--- config.mk ---
export PLATFORM = ihp-sg13g2
export DESIGN_NAME = mem_arbiter
export DESIGN_NICKNAME = d
export VERILOG_FILES = /design/src/rtl/mem_arbiter.sv
export SDC_FILE = /design/constraint.sdc
export NUM_CORES = 1
export LEC_CHECK = 0
export ABC_AREA = 1
export BUFFER_PORTS_ARGS = -buffer_cell sg13g2_buf_4
export CELL_PAD_IN_SITES_DETAIL_PLACEMENT = 0
export CELL_PAD_IN_SITES_GLOBAL_PLACEMENT = 1
export CORE_ASPECT_RATIO = 0.5
export CORE_MARGIN = 18
export CORE_UTILIZATION = 38
export DETAILED_ROUTE_END_ITERATION = 10
export PLACE_DENSITY_LB_ADDON = 0.05
export SYNTH_ARGS = -nofsm -noshare
export SYNTH_HDL_FRONTEND = slang
export SYNTH_SLANG_ARGS = --single-unit
--- constraint.sdc ---
create_clock -name clk_in -period 2.3 [get_ports clk_in]
set_input_delay 0.23 -clock clk_in [delete_from_list [all_inputs] [get_ports clk_in]]
set_output_delay 0.23 -clock clk_in [all_outputs]
set_load 0.02 [all_outputs]
--- src/rtl/mem_arbiter.sv ---
// Byte-serial RAM arbiter between instruction fetch and load/store unit.
// Splits word/half/byte accesses into single-byte RAM cycles.
module mem_arbiter (
  input  logic        clk_in,
  input  logic        rst_in,
  input  logic        rdy_in,
  input  logic [7:0]  mem_din,
  output logic [7:0]  mem_dout,
  output logic [31:0] mem_a,
  output logic        mem_wr,
  input  logic        io_buffer_full,
  input  logic        if_req,
  input  logic [31:0] if_addr,
  output logic        if_done,
  output logic [31:0] if_data,
  input  logic        flush,
  input  logic        ls_req,
  input  logic        ls_wr,
  input  logic [1:0]  ls_len,
  input  logic [31:0] ls_addr,
  input  logic [31:0] ls_wdata,
  output logic        ls_done,
  output logic [31:0] ls_rdata
);

  typedef enum logic [1:0] {
    IDLE  = 2'd0,
    READ  = 2'd1,
    WRITE = 2'd2
  } state_e;

  state_e      state_q, state_d;
  logic [2:0]  cnt_q, cnt_d;
  logic [2:0]  n_q, n_d;
  logic        last_grant_q, last_grant_d;
  logic        src_q, src_d;
  logic [31:0] addr_q, addr_d;
  logic [31:0] wdata_q, wdata_d;
  logic [31:0] buf_q, buf_d;
  logic        if_done_q, if_done_d;
  logic        ls_done_q, ls_done_d;
  logic [31:0] if_data_q, if_data_d;
  logic [31:0] ls_rdata_q, ls_rdata_d;

  logic [31:0] byte_addr;
  logic [31:0] wshift;
  logic [2:0]  len_n;
  logic        pick_if;
  logic        stall;
  logic [5:0]  rd_sh;

  assign byte_addr = addr_q + 32'(cnt_q);
  assign wshift    = wdata_q >> {cnt_q, 3'b000};
  assign rd_sh     = {cnt_q - 3'd1, 3'b000};
  assign stall     = io_buffer_full && (addr_q[17:16] == 2'b11);
  assign len_n     = (ls_len == 2'd0) ? 3'd1 :
                     (ls_len == 2'd1) ? 3'd2 : 3'd4;
  // last_grant_q = 1 means the LSB was served last
  assign pick_if   = if_req && !flush && (!ls_req || last_grant_q);

  // Arbitration, byte sequencing and RAM-side drive
  always_comb begin
    state_d      = state_q;
    cnt_d        = cnt_q;
    n_d          = n_q;
    last_grant_d = last_grant_q;
    src_d        = src_q;
    addr_d       = addr_q;
    wdata_d      = wdata_q;
    buf_d        = buf_q;
    if_done_d    = 1'b0;
    ls_done_d    = 1'b0;
    if_data_d    = if_data_q;
    ls_rdata_d   = ls_rdata_q;
    mem_a        = 32'd0;
    mem_dout     = 8'd0;
    mem_wr       = 1'b0;
    unique case (state_q)
      IDLE: begin
        cnt_d = 3'd0;
        buf_d = 32'd0;
        if (pick_if) begin
          state_d      = READ;
          src_d        = 1'b0;
          addr_d       = if_addr;
          n_d          = 3'd4;
          last_grant_d = 1'b0;
        end else if (ls_req) begin
          state_d      = ls_wr ? WRITE : READ;
          src_d        = 1'b1;
          addr_d       = ls_addr;
          n_d          = len_n;
          wdata_d      = ls_wdata;
          last_grant_d = 1'b1;
        end
      end
      READ: begin
        if (!src_q && flush) begin
          state_d = IDLE;
          cnt_d   = 3'd0;
        end else begin
          if (cnt_q < n_q) mem_a = byte_addr;
          if (cnt_q != 3'd0)
            buf_d = buf_q | (32'(mem_din) << rd_sh);
          if (cnt_q == n_q) begin
            state_d = IDLE;
            cnt_d   = 3'd0;
            if (src_q) begin
              ls_done_d  = 1'b1;
              ls_rdata_d = buf_d;
            end else begin
              if_done_d = 1'b1;
              if_data_d = buf_d;
            end
          end else begin
            cnt_d = cnt_q + 3'd1;
          end
        end
      end
      WRITE: begin
        mem_a    = byte_addr;
        mem_dout = wshift[7:0];
        if (!stall) begin
          mem_wr = 1'b1;
          if (cnt_q == n_q - 3'd1) begin
            state_d   = IDLE;
            cnt_d     = 3'd0;
            ls_done_d = 1'b1;
          end else begin
            cnt_d = cnt_q + 3'd1;
          end
        end
      end
      default: state_d = IDLE;
    endcase
  end

  // State registers; rdy_in low freezes everything
  always_ff @(posedge clk_in or negedge rst_in) begin
    if (!rst_in) begin
      state_q      <= IDLE;
      cnt_q        <= 3'd0;
      n_q          <= 3'd0;
      last_grant_q <= 1'b0;
      src_q        <= 1'b0;
      addr_q       <= 32'd0;
      wdata_q      <= 32'd0;
      buf_q        <= 32'd0;
      if_done_q    <= 1'b0;
      ls_done_q    <= 1'b0;
      if_data_q    <= 32'd0;
      ls_rdata_q   <= 32'd0;
    end else if (rdy_in) begin
      state_q      <= state_d;
      cnt_q        <= cnt_d;
      n_q          <= n_d;
      last_grant_q <= last_grant_d;
      src_q        <= src_d;
      addr_q       <= addr_d;
      wdata_q      <= wdata_d;
      buf_q        <= buf_d;
      if_done_q    <= if_done_d;
      ls_done_q    <= ls_done_d;
      if_data_q    <= if_data_d;
      ls_rdata_q   <= ls_rdata_d;
    end
  end

  assign if_done  = if_done_q;
  assign ls_done  = ls_done_q;
  assign if_data  = if_data_q;
  assign ls_rdata = ls_rdata_q;

endmodule

---- After elaboration in Yosys (flattened, before gate mapping) ----
Cells that the tools add are included.
storage, ports and cells
  register bits ........................... 171
  input bits .............................. 114
  output and inout bits ................... 107
  word-level logic and storage cells ...... 94
cells by class
  bitwise gates (word level) .............. 4
  reduce and logical (&&, ||, !) cells .... 21
  add/subtract/negate cells ............... 4
  shift operators ......................... 2
  order comparisons ....................... 1
  eq/ne operators ......................... 11
  muxes and demuxes ....................... 40
operators with widths
  cell                 count
  $mux 32              6
  $pmux 32 s2          2
  $add 32x3->32        1
  $or 32x32->32        1
  $shl 8x6->32         1
  $shr 32x6->8         1
  $mux 3               8
  $reduce_and 5->1     3
  $mux 2               7
  $mux 1               13
  $pmux 3 s3           1
  $reduce_and 3->1     3
  $mux 8               1
  $eq 3x3->1           2
  $ne 2x2->1 const B   3
  $ne 3x3->1 const B   2
  $pmux 2 s3           1
  $reduce_bool 3->1    2
  $sub 3x1->3 const B  2
  $eq 2x1->1 const B   2
  $eq 2x2->1 const B   2
  $logic_and 1x1->1    4
  $logic_not 2->1      2
  $reduce_and 4->1     1
  7 further kinds      12

---- Longest topological paths before layout ----
Gate-level depths: netlist of the first run.
  depth in word-level cells ............... 6
  mapped depth ............................ 18
  depth with buffers taken out ............ 17

---- Worst setup path before layout of the first run ----
OpenSTA, ideal clock, no wires.
  path kind ............................... register to output
  start ................................... register cnt_q[0]
  end ..................................... output mem_a[26]
  arrival time ............................ 2.116 ns
  path slack .............................. -0.046 ns
  data required time ...................... 2.070 ns
  path buffers ............................ 1
  cell stages (with the launch flop) ...... 16
  cell sequence ........................... dfrbpq_1 -> buf_16 -> nand2_2 -> o21ai_1 -> nand2_2 -> nand2_2 -> nand4_1 -> nor3_2 -> nand4_1 -> nor3_2 -> nand3_1 -> nor3_2 -> nand3_1 -> nor3_1 -> nor2_1 -> nor3_1
on the way
  longest elaborated chain between the ends .. 4
  elaborated cells on any way between the ends .. 5
  those cells by class .................... add/sub: 1; order compare: 1; mux: 3
ends and longest elaborated chain
  what                                         line     RTL
  from (decl)                                  33       logic [2:0] cnt_q, cnt_d;
  from (signal assigned)                       155      cnt_q <= cnt_d;
  $add 32x3->32 or $lt 3x3->1 (tied branches)  52, 102
  $mux 32                                      102      if (cnt_q < n_q) mem_a = byte_addr;
  $mux 32                                      98       if (!src_q && flush) begin
  $pmux 32 s2 *                                78       unique case (state_q)
  to (decl)                                    9        output logic [31:0] mem_a,
Every way passes the cells marked *; elsewhere a longest branch is shown, timed or not.

---- Final worst setup path of the first run ----
  start ................................... register addr_q[0]
  end ..................................... output mem_a[30]
on the way
  longest elaborated chain between the ends .. 4
ends and longest elaborated chain
  what                    line  RTL
  from (decl)             37    logic [31:0] addr_q, addr_d;
  from (signal assigned)  159   addr_q <= addr_d;
  $add 32x3->32 *         52    assign byte_addr = addr_q + 32'(cnt_q);
  $mux 32                 102
  $mux 32                 98
  $pmux 32 s2 *           78
Marked as above.

==> results of run 1 <==
==> metal layers <==
metal / GRT usage, % / up-vias
Metal2: 22.7 / 3223
Metal1: - / 3783
Metal4: 0.0317 / 2
Metal3: 12.9 / 77
Metal5: 0 / -
==> path summary, 6_finish.rpt <==
kind                                            endpoint  cells past startpoint
worst max-delay path                           mem_a[30]                     19
max in group asynchronous        if_data[14]$_DFFE_PN0P_                      4
worst min register to register   if_data[15]$_DFFE_PN0P_                      2
worst min-delay path              addr_q[12]$_DFFE_PN0P_                      3
worst max register to register  ls_rdata[13]$_DFFE_PN0P_                     11
min in group asynchronous         wdata_q[0]$_DFFE_PN0P_                      1
==> power by group through the flow <==
stage | Combinational [uW] | Sequential (uW) | Clock [uW]
6_report | 2890 | 5400 | 3080
3_5_place_dp | 2700 | 5420 | 0
5_1_grt | 3210 | 5460 | 3250
2_1_floorplan | 1470 | 5400 | 0
4_1_cts | 2900 | 5400 | 3110
3_3_place_gp | 2690 | 5410 | 0
==> sequential cells by signal, indices dropped and copies added, names as in the netlist <==
register  flops
wdata_q      32
state_q       2
src_q         1
if_data      32
n_q           3
buf_q        32
cnt_q         3
ls_rdata     32
if_done       1
addr_q       32
ls_done       1
==> synth_stat cells, types with 5 or more instances <==
cell type	instances	area (um2)
inv_1	69	376
dfrbpq_1	171	8380
mux2_1	32	581
a22oi_1	43	466
nor3_1	54	490
nor2b_1	5	45.4
nand2_2	6	65.3
nand2_1	142	1030
a21oi_1	82	744
o21ai_1	89	807
nor2_1	89	646
buf_1	44	319
nand3_1	8	72.6
==> logic make-up after synthesis <==
logic type / after synthesis / share of synthesized area (%)
AND/OR/NAND/NOR: 322 / 17.8
AO/OA/AOI/OAI: 215 / 14.1
flip-flops: 171 / 58.2
buffers and inverters: 116 / 5.37
multiplexers: 32 / 4.04
XOR/XNOR: 4 / 0.404
==> layout make-up <==
type	count	area (um2)	area share, %
repair buffers	362	4340	21.6
flip-flops and latches	171	8380	41.7
clock buffers	50	1510	7.52
clock inverters	11	59.9	0.298
multi-input cells	573	5410	26.9
inverters	69	385	1.91
==> worst max-delay path: cells and delay by family (launching register included) <==
family / cells / cell delay, ns
simple gates: 14 / 1.38
compound gates: 1 / 0.13
buf+inv: 4 / 0.41
flops: 1 / 0.19
==> per-stage QoR <==
| stage | instances | TNS, ns |
|---|---|---|
| 2_1_floorplan | 860 | -0.0642 |
| 3_3_place_gp | 1136 | 0 |
| 3_5_place_dp | 1136 | 0 |
| 4_1_cts | 1249 | -3.97 |
| 5_1_grt | 1236 | -9.87 |
| 6_report | 1236 | -4.86 |
==> what timing repair did <==
action	in CTS	in global routing
hold buffers	0	0
setup endpoints to repair	15	25
pin swaps	10	12
gates resized for setup	33	22
setup buffers	52	9
==> out/summary.txt, run 1 <==
Global-route wire length before repair - 55100 um
DR WL Metal3 - 14400 um
Via/cell ratio - 5.73
Inserted Diodes - 0
# port buffers - 220
Clock share of power - 27.1%
Die area - 54000 um2
WL per Instance - 28.5 um
P_int - 8500 uW
Reg2Reg Setup Slack - 0.48 ns
Max IR drop VDD - 15.7 mV
CP max stage cell - dfrbpq_2
Max Transition Viols Final - 0
Most common cell after layout, fill and taps aside - buf_4
Min-delay src - if_addr[12]
CP Capture Type - output pin
Dpl ws - 0.0442 ns
Synthesized instance count - 860
Most frequent cells in the layout - buf_4, dfrbpq_1, nand2_1
Final worst setup slack - -0.392 ns
CTS tree - done
Remaining antenna violation count - 0
Max-fanout violation count - 1
Cell mode on critical path - nor3_2
Root Buffer - buf_8
Io pins - 221
Synthesis Warnings - 1
Clock-pin slew on the worst setup and hold paths - 0.03 ns
F_max - 371 MHz
Initial DRC count - 324
Overflow after GRT - 0
Max transition margin - 83.5%
Tcrit/Tclk final - 117%
H-tree levels - 5
RD Place Congestion - 0.534
Switch share - 25.3%
Avg Cell Area, Syn - 16.7 um2
Synthesis-stage register bit count - 171
Layout net count - 1340
CTS max path bufs - 3
Clock sinks - 171
Max FO, Critical Path - 5
Post-Place Cell Area - 18000 um2
Die height - 174 um
WS Path Type - reg2out
Die W - 311 um
Initial Util - 38.5%
Worst reg2reg path startpoint - cnt_q[1]$_DFFE_PN0P_
Total power - 11400 uW
CP required - 2.07 ns
Flop pwr share - 47.5%
DRT Metal2 WL - 20500 um
Dpl hpwl - 27600 um
Worst-margin pin slew - 0.413 ns
Core Rows - 36
Share of cells above drive strength 1 - 27.7%
Psw - 2870 uW
DRC Markers - 0
Crit path largest cell delay - 0.19 ns
Fin Clk Skew - 0.00525 ns
Largest net degree at the start of global routing - 17
Netlist cell types - 28
Vias - 7085
Synth Flop Type - dfrbpq_1
Number of global-route vias before repair - 7633
Max layer used - Metal5
Hold Vio Cnt, Final - 0
Total track usage - 8.64%
Final Critical Period - 2.69 ns
P_leak - 1.23 uW
Run status - complete, but fails checks
CTS Buf Count - 49
Syn-to-layout area delta - 39.6%
Setup crit start kind - flip-flop
Clock Latency Late Sink - 0.37 ns
Final setup vio count - 17
Violated checks - max-fanout violations, negative setup slack
Routed length on Metal4 - 332 um
Crit path cell chain - nand2_2, o21ai_1, buf_1, nand2_2, nand2_2, nand4_1, nor3_2, buf_1, nand4_1, nor3_2, nand3_1, nor3_2, nand3_1, nor3_2, buf_8, and2_2, nor2_2, nor2_2, buf_8
Max_cap viols - 0
Post-Syn Area - 14400 um2
Combinational fraction of design power - 25.4%
Crit path from - addr_q[0]$_DFFE_PN0P_
CP arrival - 2.46 ns
Fin area - 20100 um2
PwrDens - 566 nW/um2
Seq/Total Area, Yosys - 58.2%
RSZ-0062 raised after global routing - true
Hold Worst Slack - 0.0308 ns
First drt pass iteration count - 6
Initial antenna violation count - 0
Core area - 37400 um2
Syn_nets - 974
Tap cells - 0
Total Wirelength - 35300 um
Core Util, Final - 53.8%
Worst hold path class - in2reg
Fill count - 2094
Power figures use the tool's default switching activity.
==> inputs of run 2 (changes only) <==
- REMOVE_ABC_BUFFERS: default -> 1
==> run 2 against run 1 <==
  * The flow still finishes with violations (max-fanout violations, negative setup slack)
  * Largest cell class unchanged
  * First-iteration DRC count is 13% lower
  * Sequential share of layout area is 0.37 points higher
  * Final cell count is 2.0% lower
  * Non-clock buffer count is 24 lower
  * Setup slack improved by 0.047 ns
  * Critical path depth down 2
  * Via count fell by 1.8%
  * Highest routed layer is now Metal4
  * Clock-buffer cell count shrank 1
==> out/summary.txt, run 2 (same netlist as run 1, synthesis figures left out) <==
Run status - complete, but fails checks (unchanged)
Violated checks - max-fanout violations, negative setup slack (unchanged)
Die W - 311 um (unchanged)
First drt pass iteration count - 4 (was 6)
Clock sinks - 171 (unchanged)
Root Buffer - buf_8 (unchanged)
Setup crit start kind - flip-flop (unchanged)
Io pins - 221 (unchanged)
Initial DRC count - 281 (was 324)
Most common cell after layout, fill and taps aside - buf_4 (unchanged)
Final Critical Period - 2.65 ns (was 2.69 ns)
CP arrival - 2.42 ns (was 2.46 ns)
RD Place Congestion - 0.528 (was 0.534)
Initial Util - 38.5% (unchanged)
Max FO, Critical Path - 3 (was 5)
WS Path Type - reg2out (unchanged)
Initial antenna violation count - 0 (unchanged)
Final worst setup slack - -0.345 ns (was -0.392 ns)
Crit path cell chain - nand2_2, o21ai_1, nand2_2, nand2_2, nand4_1, nor3_2, nand4_1, nor3_2, nand3_1, nor3_2, nand3_1, buf_2, buf_1, nor2_1, nor2_1, nor3_2, buf_4 (was nand2_2, o21ai_1, buf_1, nand2_2, nand2_2, nand4_1, nor3_2, buf_1, nand4_1, nor3_2, nand3_1, nor3_2, nand3_1, nor3_2, buf_8, and2_2, nor2_2, nor2_2, buf_8)
Core Util, Final - 53.3% (was 53.8%)
Via/cell ratio - 5.74 (was 5.73)
Tap cells - 0 (unchanged)
Share of cells above drive strength 1 - 27.7% (about the same)
Worst reg2reg path startpoint - cnt_q[2]$_DFFE_PN0P_ (was cnt_q[1]$_DFFE_PN0P_)
Crit path from - addr_q[0]$_DFFE_PN0P_ (unchanged)
Number of global-route vias before repair - 7639 (was 7633)
Total Wirelength - 34600 um (was 35300 um)
WL per Instance - 28.6 um (was 28.5 um)
Setup TNS - -3.66 ns (was -4.86 ns)
Vias - 6957 (was 7085)
# port buffers - 220 (unchanged)
Syn-to-layout area delta - 38.4% (was 39.6%)
Largest net degree at the start of global routing - 17 (unchanged)
Global-route wire length before repair - 53700 um (was 55100 um)
H-tree levels - 5 (unchanged)
P_int - 8440 uW (was 8500 uW)
Core Rows - 36 (unchanged)
F_max - 378 MHz (was 371 MHz)
Crit path largest cell delay - 0.19 ns (about the same)
Max-fanout violation count - 1 (unchanged)
Hold Worst Slack - 0.0284 ns (was 0.0308 ns)
Max IR drop VDD - 11.5 mV (was 15.7 mV)
Worst-margin pin slew - 0.463 ns (was 0.413 ns)
Clock-pin slew on the worst setup and hold paths - 0.03 ns (about the same)
Die area - 54000 um2 (unchanged)
Most frequent cells in the layout - buf_4, dfrbpq_1, nand2_1 (unchanged)
Core area - 37400 um2 (unchanged)
Hold Crit Depth - 3 (unchanged)
Cell count of the worst reg-to-reg path - 12 (was 11)
CTS max path bufs - 3 (unchanged)
Combinational fraction of design power - 24.8% (was 25.4%)
P_leak - 1.23 uW (about the same)
CP required - 2.07 ns (about the same)
Inserted Diodes - 0 (unchanged)
PwrDens - 566 nW/um2 (about the same)
Clock share of power - 27.3% (was 27.1%)
Switch share - 25.1% (was 25.3%)
Remaining antenna violation count - 0 (unchanged)
RSZ-0062 raised after global routing - true (unchanged)
CP Capture Type - output pin (unchanged)
Tcrit/Tclk final - 115% (was 117%)
Max transition margin - 81.5% (was 83.5%)
Die height - 174 um (unchanged)
Endpoint of the worst register-to-register path - ls_rdata[12]$_DFFE_PN0P_ (was ls_rdata[13]$_DFFE_PN0P_)
Worst setup path endpoint - mem_a[25] (was mem_a[30])
CP max stage cell - dfrbpq_2 (unchanged)
Layout net count - 1316 (was 1340)
Final setup vio count - 15 (was 17)
Overflow after GRT - 0 (unchanged)
Psw - 2830 uW (was 2870 uW)
Flop pwr share - 47.8% (was 47.5%)
Dpl hpwl - 26900 um (was 27600 um)
Reg2Reg Setup Slack - 0.40 ns (was 0.48 ns)
Clock Latency Late Sink - 0.37 ns (about the same)
Worst hold path class - in2reg (unchanged)
Max Transition Viols Final - 0 (unchanged)
Hold Vio Cnt, Final - 0 (unchanged)
Max_cap viols - 0 (unchanged)
CTS tree - done (unchanged)
Fin Clk Skew - 0.00852 ns (was 0.00525 ns)
Cell mode on critical path - nor3_2 (unchanged)
CTS Buf Count - 49 (unchanged)
Total track usage - 8.40% (was 8.64%)
DRC Markers - 0 (unchanged)
[run 2: changes by cell type in the layout (fill, tap and decap cells not counted), moves of 2 or more]
| cell | change |
|---|---|
| buf_4 | -2 |
| nor2_2 | -2 |
| inv_2 | +4 |
| nor3_2 | +3 |
| nor3_1 | -3 |
| nor2_1 | +2 |
| buf_1 | -17 |
| buf_2 | -8 |
| inv_1 | -3 |
[run 2: critical path: cells and delay by family, from the launching register on]
| family | cells | cell delay [ns] |
|---|---|---|
| buffers and inverters | 3 | 0.33 |
| flip-flops | 1 | 0.19 |
| AO/OA/AOI/OAI | 1 | 0.16 |
| AND/OR/NAND/NOR | 13 | 1.36 |
[run 2: stage by stage]
stage / area, um2 / instances / power [uW] / setup WS, ns
after floorplan: 14000 / 813 / 6830 / -1.62
after detailed placement: 17900 / 1135 / 8120 / -0.0619
after global placement: 17900 / 1135 / 8100 / -0.0315
final: 19900 / 1211 / 11300 / -0.345
after CTS: 19700 / 1212 / 11300 / -0.346
after global routing: 19900 / 1211 / 11800 / -0.583
[run 2: what timing repair did]
item,in CTS,in global routing
gates resized for setup,16,38
hold buffers,0,1
pin swaps,5,7
setup endpoints to repair,15,32
endpoints found under the hold margin,0,1
setup buffers,18,10
[run 2: per-layer routing]
metal	global-route usage [%]	vias to the layer above	routed length, um
Metal5	0	-	0
Metal3	13.4	67	14700
Metal1	-	3731	-
Metal4	0	0	360
Metal2	21.1	3159	19600
[run 2: final cells by class]
class	count	area [um2]
clock buffer	49	1500
clock inverter	11	59.9
multi-input combinational	573	5420
sequential	171	8380
inverter	69	386
timing repair buffer	338	4160
fill	2117	17500
[run 2: how the worst min path moves through the flow]
stage	start	end	slack [ns]
finish	if_addr[22]	addr_q[22]$_DFFE_PN0P_	0.03
global route	if_addr[3]	addr_q[3]$_DFFE_PN0P_	0.008
CTS	if_addr[22]	addr_q[22]$_DFFE_PN0P_	0.005
detailed placement	if_data[2]$_DFFE_PN0P_	if_data[2]$_DFFE_PN0P_	0.28
global placement	ls_rdata[27]$_DFFE_PN0P_	ls_rdata[27]$_DFFE_PN0P_	0.28
floorplan	addr_q[31]$_DFFE_PN0P_	addr_q[31]$_DFFE_PN0P_	0.28
[run 2: power by group through the flow]
stage / clock network (uW) / registers, uW / logic (uW)
4_1_cts: 3120 / 5390 / 2760
3_5_place_dp: 0 / 5410 / 2700
6_report: 3080 / 5390 / 2800
5_1_grt: 3270 / 5460 / 3090
3_3_place_gp: 0 / 5410 / 2690
2_1_floorplan: 0 / 5410 / 1430
